--- src/rtl/therm7_to_bin.sv ---
// 7-bit thermometer to binary converter with a two-stage valid/ready pipeline
// and a running accumulator of emitted counts with a sticky wrap flag.
module therm7_to_bin #(
    parameter int ACC_W = 16
) (
    input  logic             clk,
    input  logic             rst_n,
    input  logic             in_valid,
    output logic             in_ready,
    input  logic [6:0]       in_therm,
    output logic             out_valid,
    input  logic             out_ready,
    output logic [3:0]       out_count,
    output logic             out_err,
    input  logic             clr,
    output logic [ACC_W-1:0] acc,
    output logic             acc_ovf
);

    logic             live;
    logic             s1_valid;
    logic [6:0]       s1_word;
    logic             s1_err;
    logic             s2_valid;
    logic [3:0]       s2_count;
    logic             s2_err;
    logic             s2_load;
    logic             s1_move;
    logic             in_fire;
    logic             out_fire;
    logic             word_bad;
    logic [3:0]       ones;
    logic [ACC_W:0]   sum;

    assign s2_load   = !s2_valid || out_ready;
    assign s1_move   = s1_valid && s2_load;
    assign in_ready  = live && (!s1_valid || !s2_valid || out_ready);
    assign in_fire   = in_valid && in_ready;
    assign out_fire  = s2_valid && out_ready;
    assign out_valid = s2_valid;
    assign out_count = s2_count;
    assign out_err   = s2_err;

    always_comb begin
        word_bad = 1'b1;
        unique case (in_therm)
            7'b0000000, 7'b1000000, 7'b1100000, 7'b1110000,
            7'b1111000, 7'b1111100, 7'b1111110, 7'b1111111:
                word_bad = 1'b0;
            default:
                word_bad = 1'b1;
        endcase
    end

    // Popcount rather than priority decode, so bubbles still yield a count.
    always_comb begin
        ones = '0;
        for (int i = 0; i < 7; i++) begin
            ones = ones + {3'b000, s1_word[i]};
        end
    end

    assign sum = {1'b0, acc} + (ACC_W + 1)'(s2_count);

    // Holds in_ready low until the first edge after reset release.
    always_ff @(posedge clk or negedge rst_n) begin
        if (!rst_n) begin
            live <= 1'b0;
        end else begin
            live <= 1'b1;
        end
    end

    always_ff @(posedge clk or negedge rst_n) begin
        if (!rst_n) begin
            s1_valid <= 1'b0;
            s1_word  <= '0;
            s1_err   <= 1'b0;
        end else if (in_fire) begin
            s1_valid <= 1'b1;
            s1_word  <= in_therm;
            s1_err   <= word_bad;
        end else if (s1_move) begin
            s1_valid <= 1'b0;
        end
    end

    always_ff @(posedge clk or negedge rst_n) begin
        if (!rst_n) begin
            s2_valid <= 1'b0;
            s2_count <= '0;
            s2_err   <= 1'b0;
        end else if (s2_load) begin
            s2_valid <= s1_valid;
            if (s1_valid) begin
                s2_count <= ones;
                s2_err   <= s1_err;
            end
        end
    end

    // Clear wins over the old value but still counts a word leaving now.
    always_ff @(posedge clk or negedge rst_n) begin
        if (!rst_n) begin
            acc     <= '0;
            acc_ovf <= 1'b0;
        end else if (clr) begin
            acc     <= out_fire ? ACC_W'(s2_count) : '0;
            acc_ovf <= 1'b0;
        end else if (out_fire) begin
            acc <= sum[ACC_W-1:0];
            if (sum[ACC_W]) begin
                acc_ovf <= 1'b1;
            end
        end
    end

endmodule

--- config.mk ---
export PLATFORM = ihp-sg13g2
export DESIGN_NAME = therm7_to_bin
export DESIGN_NICKNAME = d
export VERILOG_FILES = /design/src/rtl/therm7_to_bin.sv
export SDC_FILE = /design/constraint.sdc
export NUM_CORES = 1
export LEC_CHECK = 0
export BUFFER_PORTS_ARGS = -buffer_cell sg13g2_buf_2
export CAP_MARGIN = 10
export CORE_UTILIZATION = 59
export CTS_CLUSTER_SIZE = 6
export DETAILED_ROUTE_END_ITERATION = 10
export PLACE_DENSITY_LB_ADDON = 0.08
export SYNTH_ARGS = -nofsm -noshare
export SYNTH_HDL_FRONTEND = slang
export SYNTH_SLANG_ARGS = --single-unit
--- constraint.sdc ---
create_clock -name clk -period 1.8 [get_ports clk]
set_clock_uncertainty 0.1 [all_clocks]
set_input_delay 0.36 -clock clk [delete_from_list [all_inputs] [get_ports clk]]
set_output_delay 0.36 -clock clk [all_outputs]
set_load 0.005 [all_outputs]
==> results of run 1 <==
==> layout make-up <==
class,instances,share of cell area
clock buffer,9,0.0382
inverter,5,0.00796
multi-input combinational,124,0.385
sequential,32,0.459
tie,2,0.00425
timing repair buffer,41,0.106
==> worst min-delay path by stage <==
stage,start,end
floorplan,s1_valid$_DFFE_PN0P_,out_valid$_DFFE_PN0P_
global placement,acc_ovf$_DFFE_PN0P_,acc_ovf$_DFFE_PN0P_
detailed placement,acc_ovf$_DFFE_PN0P_,acc_ovf$_DFFE_PN0P_
CTS,acc_ovf$_DFFE_PN0P_,acc_ovf$_DFFE_PN0P_
global route,clr,acc_ovf$_DFFE_PN0P_
finish,acc_ovf$_DFFE_PN0P_,acc_ovf$_DFFE_PN0P_
==> Yosys cell counts, drive strengths merged <==
cell type | instances | area, sq um
dfrbpq | 32 | 1570
nand2 | 20 | 145
nor2 | 19 | 142
o21ai | 13 | 118
xor2 | 12 | 174
xnor2 | 10 | 145
mux2 | 8 | 145
nand3 | 7 | 63.5
nand2b | 6 | 54.4
a21oi | 5 | 45.4
inv | 5 | 27.2
a21o | 4 | 50.8
buf | 4 | 29.0
a22oi | 3 | 32.5
and2 | 3 | 27.2
and3 | 3 | 38.1
nand4 | 3 | 32.7
nor3 | 2 | 18.1
a221oi | 1 | 14.5
and4 | 1 | 14.5
nand3b | 1 | 12.7
nor2b | 1 | 9.07
nor4 | 1 | 21.8
or3 | 1 | 12.7
tiehi | 1 | 7.26
tielo | 1 | 7.26
==> through the flow <==
step           power, mW  std cells  hold WS (ns)  instance area, sq um
2_1_floorplan       1.36        167         0.173                  2960
5_1_grt             1.89        213         0.193                  3420
3_3_place_gp        1.47        204         0.175                  3290
6_report            1.81        213         0.191                  3420
4_1_cts             1.82        213         0.195                  3420
3_5_place_dp        1.48        204         0.183                  3290
==> power by group <==
group | internal (mW) | switching (mW)
clock network | 0.182 | 0.153
registers | 1.08 | 0.0825
logic | 0.160 | 0.146
==> logic make-up (layout without fill, tap and decap cells) <==
family,count (synthesis),in the layout
and+or+nand+nor,68,68
xor gates and xnor gates,22,22
DFF,32,32
other,2,2
AOI/OAI and AO/OA,26,26
buffers and inverters,9,55
muxes,8,8
==> cell usage in the layout, fill, tap and decap left out, types with 2 or more instances in the layout <==
master	Yosys	routed
nand4_1	3	3
xnor2_1	10	10
a21o_1	4	4
a22oi_1	3	3
nand2b_1	6	6
a21oi_1	5	5
nor2_1	18	18
buf_4	0	9
nand2_1	20	20
xor2_1	12	12
o21ai_1	13	13
and3_1	3	3
buf_1	4	6
dfrbpq_1	32	32
buf_2	0	35
nor3_1	2	2
nand3_1	7	7
inv_1	5	5
and2_1	3	3
mux2_1	8	8
==> sequential cells by signal (all words and copies together), names as in the netlist <==
name / count
live: 1
s1_valid: 1
out_valid: 1
acc: 16
s1_err: 1
out_err: 1
acc_ovf: 1
out_count: 3
s1_word: 7
==> metal layers <==
layer,global-route usage,share of wire
Metal2,0.173,0.58
Metal3,0.0887,0.39
Metal4,0.00528,0.030
Metal5,0,0
==> critical path, delay by kind of cell (launching register included) <==
family,cells,cell delay (ns)
flops,1,0.22
xor+xnor,1,0.12
simple gates,5,0.86
==> results.yml, run 1 <==
timing:
  finalSetupViolations: 0
  rsz0062_at_grt: "false"
  relSlewSlack: 0.874
  drv_fanout: 0
  layout_setup_ws_ns: 0.379
  fin_crit_sh: 0.789
  worstMarginPinSlew_ns: 0.315
  hold_violations: 0
  maxSlewViolCount: 0
  fin_crit_ns: 1.42
  fmaxAchievable_mhz: 704
  totalNegativeSetupSlack_ns: 0
critical_path:
  crit_chain: "and3_1 -> nand4_1 -> nor3_1 -> nand3_1 -> xor2_1 -> nor2_1"
  cp-start-kind: "flop"
  r2r_end: "acc[12]$_DFFE_PN0P_"
  worstReg2RegStart: "acc[3]$_DFFE_PN0P_"
  endpoint_kind: "flop"
  crit_start: "acc[3]$_DFFE_PN0P_"
  setup.worst_path.end: "acc[12]$_DFFE_PN0P_"
  path_class: "reg2reg"
  reg2regPathDepth: 6
  cp.required_ns: 1.79
  cp_max_fo: 5
  reg2reg_slack_ns: 0.38
  arrival_ns: 1.41
  critPathMaxStageDelay_ns: 0.26
  slowest_stage: "nor3_1"
pwr:
  vdd_ir_drop_max_uv: 6630
  power.leakage_nw: 105
  p_per_area_nw_per_um2: 528
cts:
  cts_buffers: 9
  cts_resized: 0
  cts_tree: "built"
  cts_htree_levels: 3
  clockBufferDepth: 2
  clk_latency_ns: 0.22
  cts_root_buf: "buf_4"
  postCtsHoldBufs: 0
  path_clk_slew_ns: 0.04
  postCtsSetupBuffers: 0
  cts.sink_count: 32
synthesis:
  synth_compound_area_frac: 0.0884
  synth_seq_area_share: 0.530
  synth_comb_area_leader: "simple AND/OR/NAND/NOR gates"
  synth-simple-area-share: 0.200
  synth_mux_area_frac: 0.0491
  avgSynthCellArea_sq_um: 17.7
  synth_xor_area_frac: 0.108
  synth_fp_nets: 179
  syn_area_sq_um: 2960
  yosysWarnings: 1
  synth_cells: 167
  synth-seq-cells: 32
  synthDistinctLibCells: 27
global_routing:
  grt_pass1_vias: 1269
  grt_max_degree: 9
  overflow: 0
  grt_first_pass_wirelength_microns: 7650
  antenna_found_initial: 0
  grtUsageTotal: 0.0639
floorplanning:
  num_io_pins: 36
  start_util: 0.620
  die_h_microns: 106
  taps: 0
  die_area_sq_um: 11200
  rows: 18
  core_area_sq_um: 4770
  die_x_microns: 106
routing:
  wl_per_cell_microns: 22.6
  vias: 1234
  routed-wl-metal3_microns: 1860
  wirelength_microns: 4810
  wl_metal2_microns: 2810
  dr_wl_metal4_microns: 146
  dr.pass1.iters: 4
  remaining_drc_errors: 0
  drt_iter0_drc: 67
  vias_per_cell: 5.79
  ant_nets: 0
place:
  globalplace.congestion: 0.509
  hpwl_microns: 3800
  io_buffers: 34
  pre_cts_ws_ns: 0.305
min_path:
  hp-class: "reg2reg"
  holdPathStages: 2
run_status:
  status: "finished clean"
run:
  cap_violations: 0
finish:
  seqCellArea_sq_um: 1570
  final_util: 0.717
  finalNetCount: 227
  drive_above_1_share: 0.216
  fillers: 216
  multi_input_comb_area_sq_um: 1320
  diodes: 0
  area_delta_synth_final_pct: 15.7
Note: power is estimated with default switching activity, not from simulation.
==> inputs of run 2 (changes only) <==
--- a/config.mk
+++ b/config.mk
@@ -7,7 +7,7 @@
 export LEC_CHECK = 0
 export BUFFER_PORTS_ARGS = -buffer_cell sg13g2_buf_2
 export CAP_MARGIN = 10
-export CORE_UTILIZATION = 59
+export CORE_UTILIZATION = 49
 export CTS_CLUSTER_SIZE = 6
 export DETAILED_ROUTE_END_ITERATION = 10
 export PLACE_DENSITY_LB_ADDON = 0.08
==> constraint.sdc (replaced) <==
create_clock -name clk -period 1.2 [get_ports clk]
set_clock_uncertainty 0.1 [all_clocks]
set_input_delay 0.24 -clock clk [delete_from_list [all_inputs] [get_ports clk]]
set_output_delay 0.24 -clock clk [all_outputs]
set_load 0.005 [all_outputs]
==> run 2 against run 1 <==
Compared with the run above:
- the flow now finishes with violations (setup timing)
- worst hold slack worse by 0.073 ns
- die area grew 13%
- power increased by 60%
- clock-buffer cell count is 7 higher
- flip-flop and latch count did not move
- largest power group unchanged
==> results.yml, run 2 (same netlist as run 1, synthesis figures left out) <==
cts:
  cts_htree_levels: 3
  clockBufferDepth: 2
  cts_tree: "built"
  clk_latency_ns: 0.22
  postCtsHoldBufs: 0
  cts.sink_count: 32
  path_clk_slew_ns: 0.04
  cts_buffers: 9
  cts_root_buf: "buf_4"
timing:
  layout_setup_ws_ns: -0.0253
  finalSetupViolations: 5
  rsz0062_at_grt: "true"
  drv_fanout: 0
  maxSlewViolCount: 0
  worstMarginPinSlew_ns: 0.276
  fin_crit_sh: 1.02
  fin_crit_ns: 1.23
  hold_violations: 0
  fmaxAchievable_mhz: 816
  relSlewSlack: 0.890
finish:
  layout_common_cells: "43 x buf_1, 36 x buf_2, 28 x dfrbpq_1, 18 x nor2_1, 17 x nand2_1"
  layout_commonest_cell: "buf_1"
  final_util: 0.640
  drive_above_1_share: 0.218
  area_delta_synth_final_pct: 26.5
  diodes: 0
  regMostFlops: "acc"
  largest_reg_flops: 16
  finalNetCount: 259
critical_path:
  cp_max_fo: 3
  cp-start-kind: "flop"
  endpoint_kind: "flop"
  arrival_ns: 1.22
  path_class: "reg2reg"
  cp.required_ns: 1.20
floorplanning:
  rows: 20
  num_io_pins: 36
  die_area_sq_um: 12700
  die_h_microns: 113
  core_area_sq_um: 5840
  start_util: 0.506
  die_x_microns: 113
  taps: 0
pwr:
  power.leakage_nw: 149
  vdd_ir_drop_max_uv: 6480
  p_per_area_nw_per_um2: 774
global_routing:
  overflow: 0
  grt_first_pass_wirelength_microns: 8440
  grt_pass1_vias: 1362
  antenna_found_initial: 0
  grt_max_degree: 9
  grtUsageTotal: 0.0619
place:
  pre_cts_ws_ns: -0.0767
  io_buffers: 34
  globalplace.congestion: 0.486
  hpwl_microns: 4180
routing:
  wirelength_microns: 5380
  drt_iter0_drc: 61
  ant_nets: 0
  wl_per_cell_microns: 21.4
  vias_per_cell: 5.37
  remaining_drc_errors: 0
  dr.pass1.iters: 4
  vias: 1354
min_path:
  hp-class: "in2reg"
run_status:
  violations: "setup timing"
  status: "complete, but fails checks"
run:
  cap_violations: 0
-- run 2: worst paths after layout --
check                                      endpoint  depth (start not counted)  slack, ns           startpoint
max                             acc[14]$_DFFE_PN0P_                          7      -0.03   acc[5]$_DFFE_PN0P_
min                          s1_word[6]$_DFFE_PN0P_                          3       0.12          in_therm[6]
max reg2reg                     acc[14]$_DFFE_PN0P_                          7      -0.03   acc[5]$_DFFE_PN0P_
min reg2reg                     acc_ovf$_DFFE_PN0P_                          2       0.20  acc_ovf$_DFFE_PN0P_
max in group asynchronous      s1_valid$_DFFE_PN0P_                          2       0.55                rst_n
min in group asynchronous  out_count[1]$_DFFE_PN0P_                          1       0.16                rst_n
-- run 2: cell type report --
class / instances / area [sq um]
Clock buffer: 16 / 181
Multi-Input combinational cell: 124 / 1330
Inverter: 5 / 27.2
Timing Repair Buffer: 73 / 611
Tie cell: 2 / 14.5
Fill cell: 320 / 2100
Sequential cell: 32 / 1570
-- run 2: power by group --
group	internal [mW]	total, mW	switching (mW)
combinational	0.296	0.592	0.296
sequential	1.63	1.70	0.0755
clock	0.339	0.598	0.259
total	2.26	2.89	0.630
-- run 2: worst max-delay path: stages (launching register included) --
cell,delay (ns)
dfrbpq_1,0.19
and3_1,0.13
nand4_1,0.17
nor4_2,0.17
buf_2,0.13
nand2_2,0.06
xor2_1,0.11
nor2_1,0.05
-- run 2: stage by stage --
step	instance area, sq um	setup TNS [ns]	hold slack (ns)	power, mW	instances
5_1_grt	3740	-0.991	0.110	3.05	252
2_1_floorplan	2960	0	0.173	2.04	167
4_1_cts	3700	-0.0262	0.110	2.90	249
3_3_place_gp	3510	-0.0453	0.176	2.27	233
3_5_place_dp	3510	-0.239	0.186	2.29	233
6_report	3740	-0.0624	0.118	2.89	252
-- run 2: what timing repair did --
action | in CTS | in global routing
endpoints found under the setup margin | 6 | 16
gates resized for setup | 0 | 8
setup buffers | 0 | 3
hold endpoints to repair | 0 | 0
pin swaps | 3 | 11
-- run 2: layer usage --
layer   vias up  global-route usage  wire (microns)
Metal1      755                   -               -
Metal2      583               0.170            3240
Metal3       16              0.0878            2100
Metal4        0                   0              43
Metal5        -                   0               0
==> inputs of run 3 (changes only) <==
--- a/config.mk
+++ b/config.mk
@@ -7,10 +7,11 @@
 export LEC_CHECK = 0
 export BUFFER_PORTS_ARGS = -buffer_cell sg13g2_buf_2
 export CAP_MARGIN = 10
-export CORE_UTILIZATION = 49
+export CORE_UTILIZATION = 55
 export CTS_CLUSTER_SIZE = 6
 export DETAILED_ROUTE_END_ITERATION = 10
-export PLACE_DENSITY_LB_ADDON = 0.08
+export PLACE_DENSITY = 0.78
+export REMOVE_ABC_BUFFERS = 1
 export SYNTH_ARGS = -nofsm -noshare
 export SYNTH_HDL_FRONTEND = slang
 export SYNTH_SLANG_ARGS = --single-unit
==> constraint.sdc (replaced) <==
create_clock -name clk -period 1.15 [get_ports clk]
set_clock_uncertainty 0.1 [all_clocks]
set_input_delay 0.23 -clock clk [delete_from_list [all_inputs] [get_ports clk]]
set_output_delay 0.23 -clock clk [all_outputs]
set_load 0.005 [all_outputs]
==> run 3 against run 2 <==
Compared with the run above:
- the run still ends with setup timing unresolved
- register-to-register slack worse by 0.07 ns
- sequential share of layout area shrank 0.40 points
- utilization is 8.3 points higher
- cell area up 1.3%
- fmax is 1.6% lower
- first-iteration DRC count rose by 34%
- largest cell class unchanged
- power grew 3.7%
- clock-buffer cell count decreased by 7
- cell count up 1.2%
==> results.yml, run 3 (same netlist as run 1, synthesis figures left out) <==
critical_path:
  slowest_stage: "nor4_2"
  crit_chain: "buf_2 -> and3_1 -> a221oi_1 -> nor4_2 -> nand3_1 -> xor2_1 -> nor2_1"
  cp-start-kind: "flop"
  cp_num_buf_inv: 1
  path_class: "reg2reg"
  crit_start: "out_count[0]$_DFFE_PN0P_"
  critPathMaxStageDelay_ns: 0.24
  reg2reg_slack_ns: -0.09
  worstReg2RegStart: "out_count[0]$_DFFE_PN0P_"
  cp_top_family: "simple AND/OR/NAND/NOR gates"
  r2r_end: "acc[15]$_DFFE_PN0P_"
  setup.worst_path.end: "acc[15]$_DFFE_PN0P_"
  reg2regPathDepth: 7
  cp.depth: 7
  cp.required_ns: 1.15
  endpoint_kind: "flop"
  cp_max_fo: 4
  arrival_ns: 1.24
cts:
  path_clk_slew_ns: 0.04
  cts_htree_levels: 3
  clockBufferDepth: 2
  cts_buffers: 9
  cts.sink_count: 32
  postCtsHoldBufs: 0
  cts_tree: "built"
  cts_root_buf: "buf_4"
  clk_latency_ns: 0.22
timing:
  fmaxAchievable_mhz: 803
  rsz0062_at_grt: "true"
  drv_fanout: 0
  fin_crit_sh: 1.08
  relSlewSlack: 0.897
  layout_setup_ws_ns: -0.0947
  hold_violations: 0
  maxSlewViolCount: 0
  finalSetupViolations: 14
  totalNegativeSetupSlack_ns: -0.824
  fin_crit_ns: 1.24
  worstMarginPinSlew_ns: 0.257
finish:
  drive_above_1_share: 0.251
  final_area_sq_um: 3790
  fillers: 243
  layout_common_cells: "42 x buf_1, 40 x buf_2, 25 x dfrbpq_1, 18 x nor2_1, 18 x nand2_1"
  seqCellArea_sq_um: 1580
  largest_reg_flops: 16
  multi_input_comb_area_sq_um: 1340
  area_delta_synth_final_pct: 28.1
  finalNonFillerCells: 255
  regMostFlops: "acc"
  finalNetCount: 269
  layout_commonest_cell: "buf_1"
  diodes: 0
global_routing:
  grt_first_pass_wirelength_microns: 9130
  grtUsageTotal: 0.0706
  overflow: 0
  antenna_found_initial: 0
  grt_pass1_vias: 1431
  grt_max_degree: 9
routing:
  dr.pass1.iters: 4
  wl_per_cell_microns: 22.3
  remaining_drc_errors: 0
  drt_iter0_drc: 82
  ant_nets: 0
  wirelength_microns: 5680
  vias_per_cell: 5.62
  vias: 1433
place:
  postPlaceCellArea_sq_um: 3540
  dp.cells: 237
  globalplace.congestion: 0.477
  pre_cts_ws_ns: -0.146
  hpwl_microns: 4340
  io_buffers: 34
floorplanning:
  taps: 0
  die_h_microns: 108
  rows: 19
  num_io_pins: 36
  die_x_microns: 108
  die_area_sq_um: 11700
  core_area_sq_um: 5240
  start_util: 0.564
min_path:
  worstHoldStart: "clr"
  hp-class: "in2reg"
pwr:
  p_sw_frac: 0.225
  p_sw_uw: 674
  clockPowerShare: 0.178
  power.leakage_nw: 113
  combPwrFrac: 0.226
  vdd_ir_drop_max_uv: 8220
  p_per_area_nw_per_um2: 792
  seqPwrFrac: 0.596
  p_int_mw: 2.33
run_status:
  violations: "setup timing"
  status: "complete, but fails checks"
run:
  cap_violations: 0
[run 3: layout make-up]
cell class | instances | share of cell area
clock buffer | 9 | 0.0345
tie | 2 | 0.00383
sequential | 32 | 0.417
timing repair buffer | 83 | 0.183
multi-input combinational | 124 | 0.355
inverter | 5 | 0.00719
[run 3: what timing repair did]
item / in CTS / in global routing
setup endpoints to repair: 16 / 25
gates cloned: 0 / 0
setup buffers: 7 / 3
pin swaps: 12 / 12
hold endpoints to repair: 0 / 0
gates resized for setup: 3 / 13
[run 3: power groups by stage]
stage	clock [mW]	sequential, mW	combinational, mW
after global placement	0	1.77	0.601
final	0.533	1.79	0.679
after CTS	0.545	1.77	0.645
after global routing	0.599	1.80	0.747
after floorplan	0	1.81	0.314
after detailed placement	0	1.78	0.633
[run 3: how the worst min path moves through the flow]
| stage | depth (start not counted) | endpoint | slack, ns |
|---|---|---|---|
| final | 2 | acc[4]$_DFFE_PN0P_ | 0.09 |
| after detailed placement | 2 | acc_ovf$_DFFE_PN0P_ | 0.19 |
| after floorplan | 2 | acc_ovf$_DFFE_PN0P_ | 0.17 |
| after CTS | 2 | acc[5]$_DFFE_PN0P_ | 0.08 |
| after global placement | 2 | acc_ovf$_DFFE_PN0P_ | 0.18 |
| after global routing | 2 | acc[4]$_DFFE_PN0P_ | 0.08 |
[run 3: metrics by stage]
| step | hold slack (ns) | utilization | total power, mW |
|---|---|---|---|
| 6_report | 0.0874 | 0.723 | 3.00 |
| 3_5_place_dp | 0.185 | 0.676 | 2.42 |
| 3_3_place_gp | 0.183 | 0.676 | 2.37 |
| 2_1_floorplan | 0.171 | - | 2.12 |
| 5_1_grt | 0.0751 | 0.723 | 3.14 |
| 4_1_cts | 0.0823 | 0.711 | 2.96 |
[run 3: routing by layer]
layer | part of all wire | routed length (microns) | vias up | track usage
Metal2 | 0.60 | 3430 | 649 | 0.204
Metal3 | 0.38 | 2180 | 18 | 0.0941
Metal4 | 0.014 | 80 | 0 | 0
Metal5 | 0 | 0 | - | 0
Metal1 | - | - | 766 | -
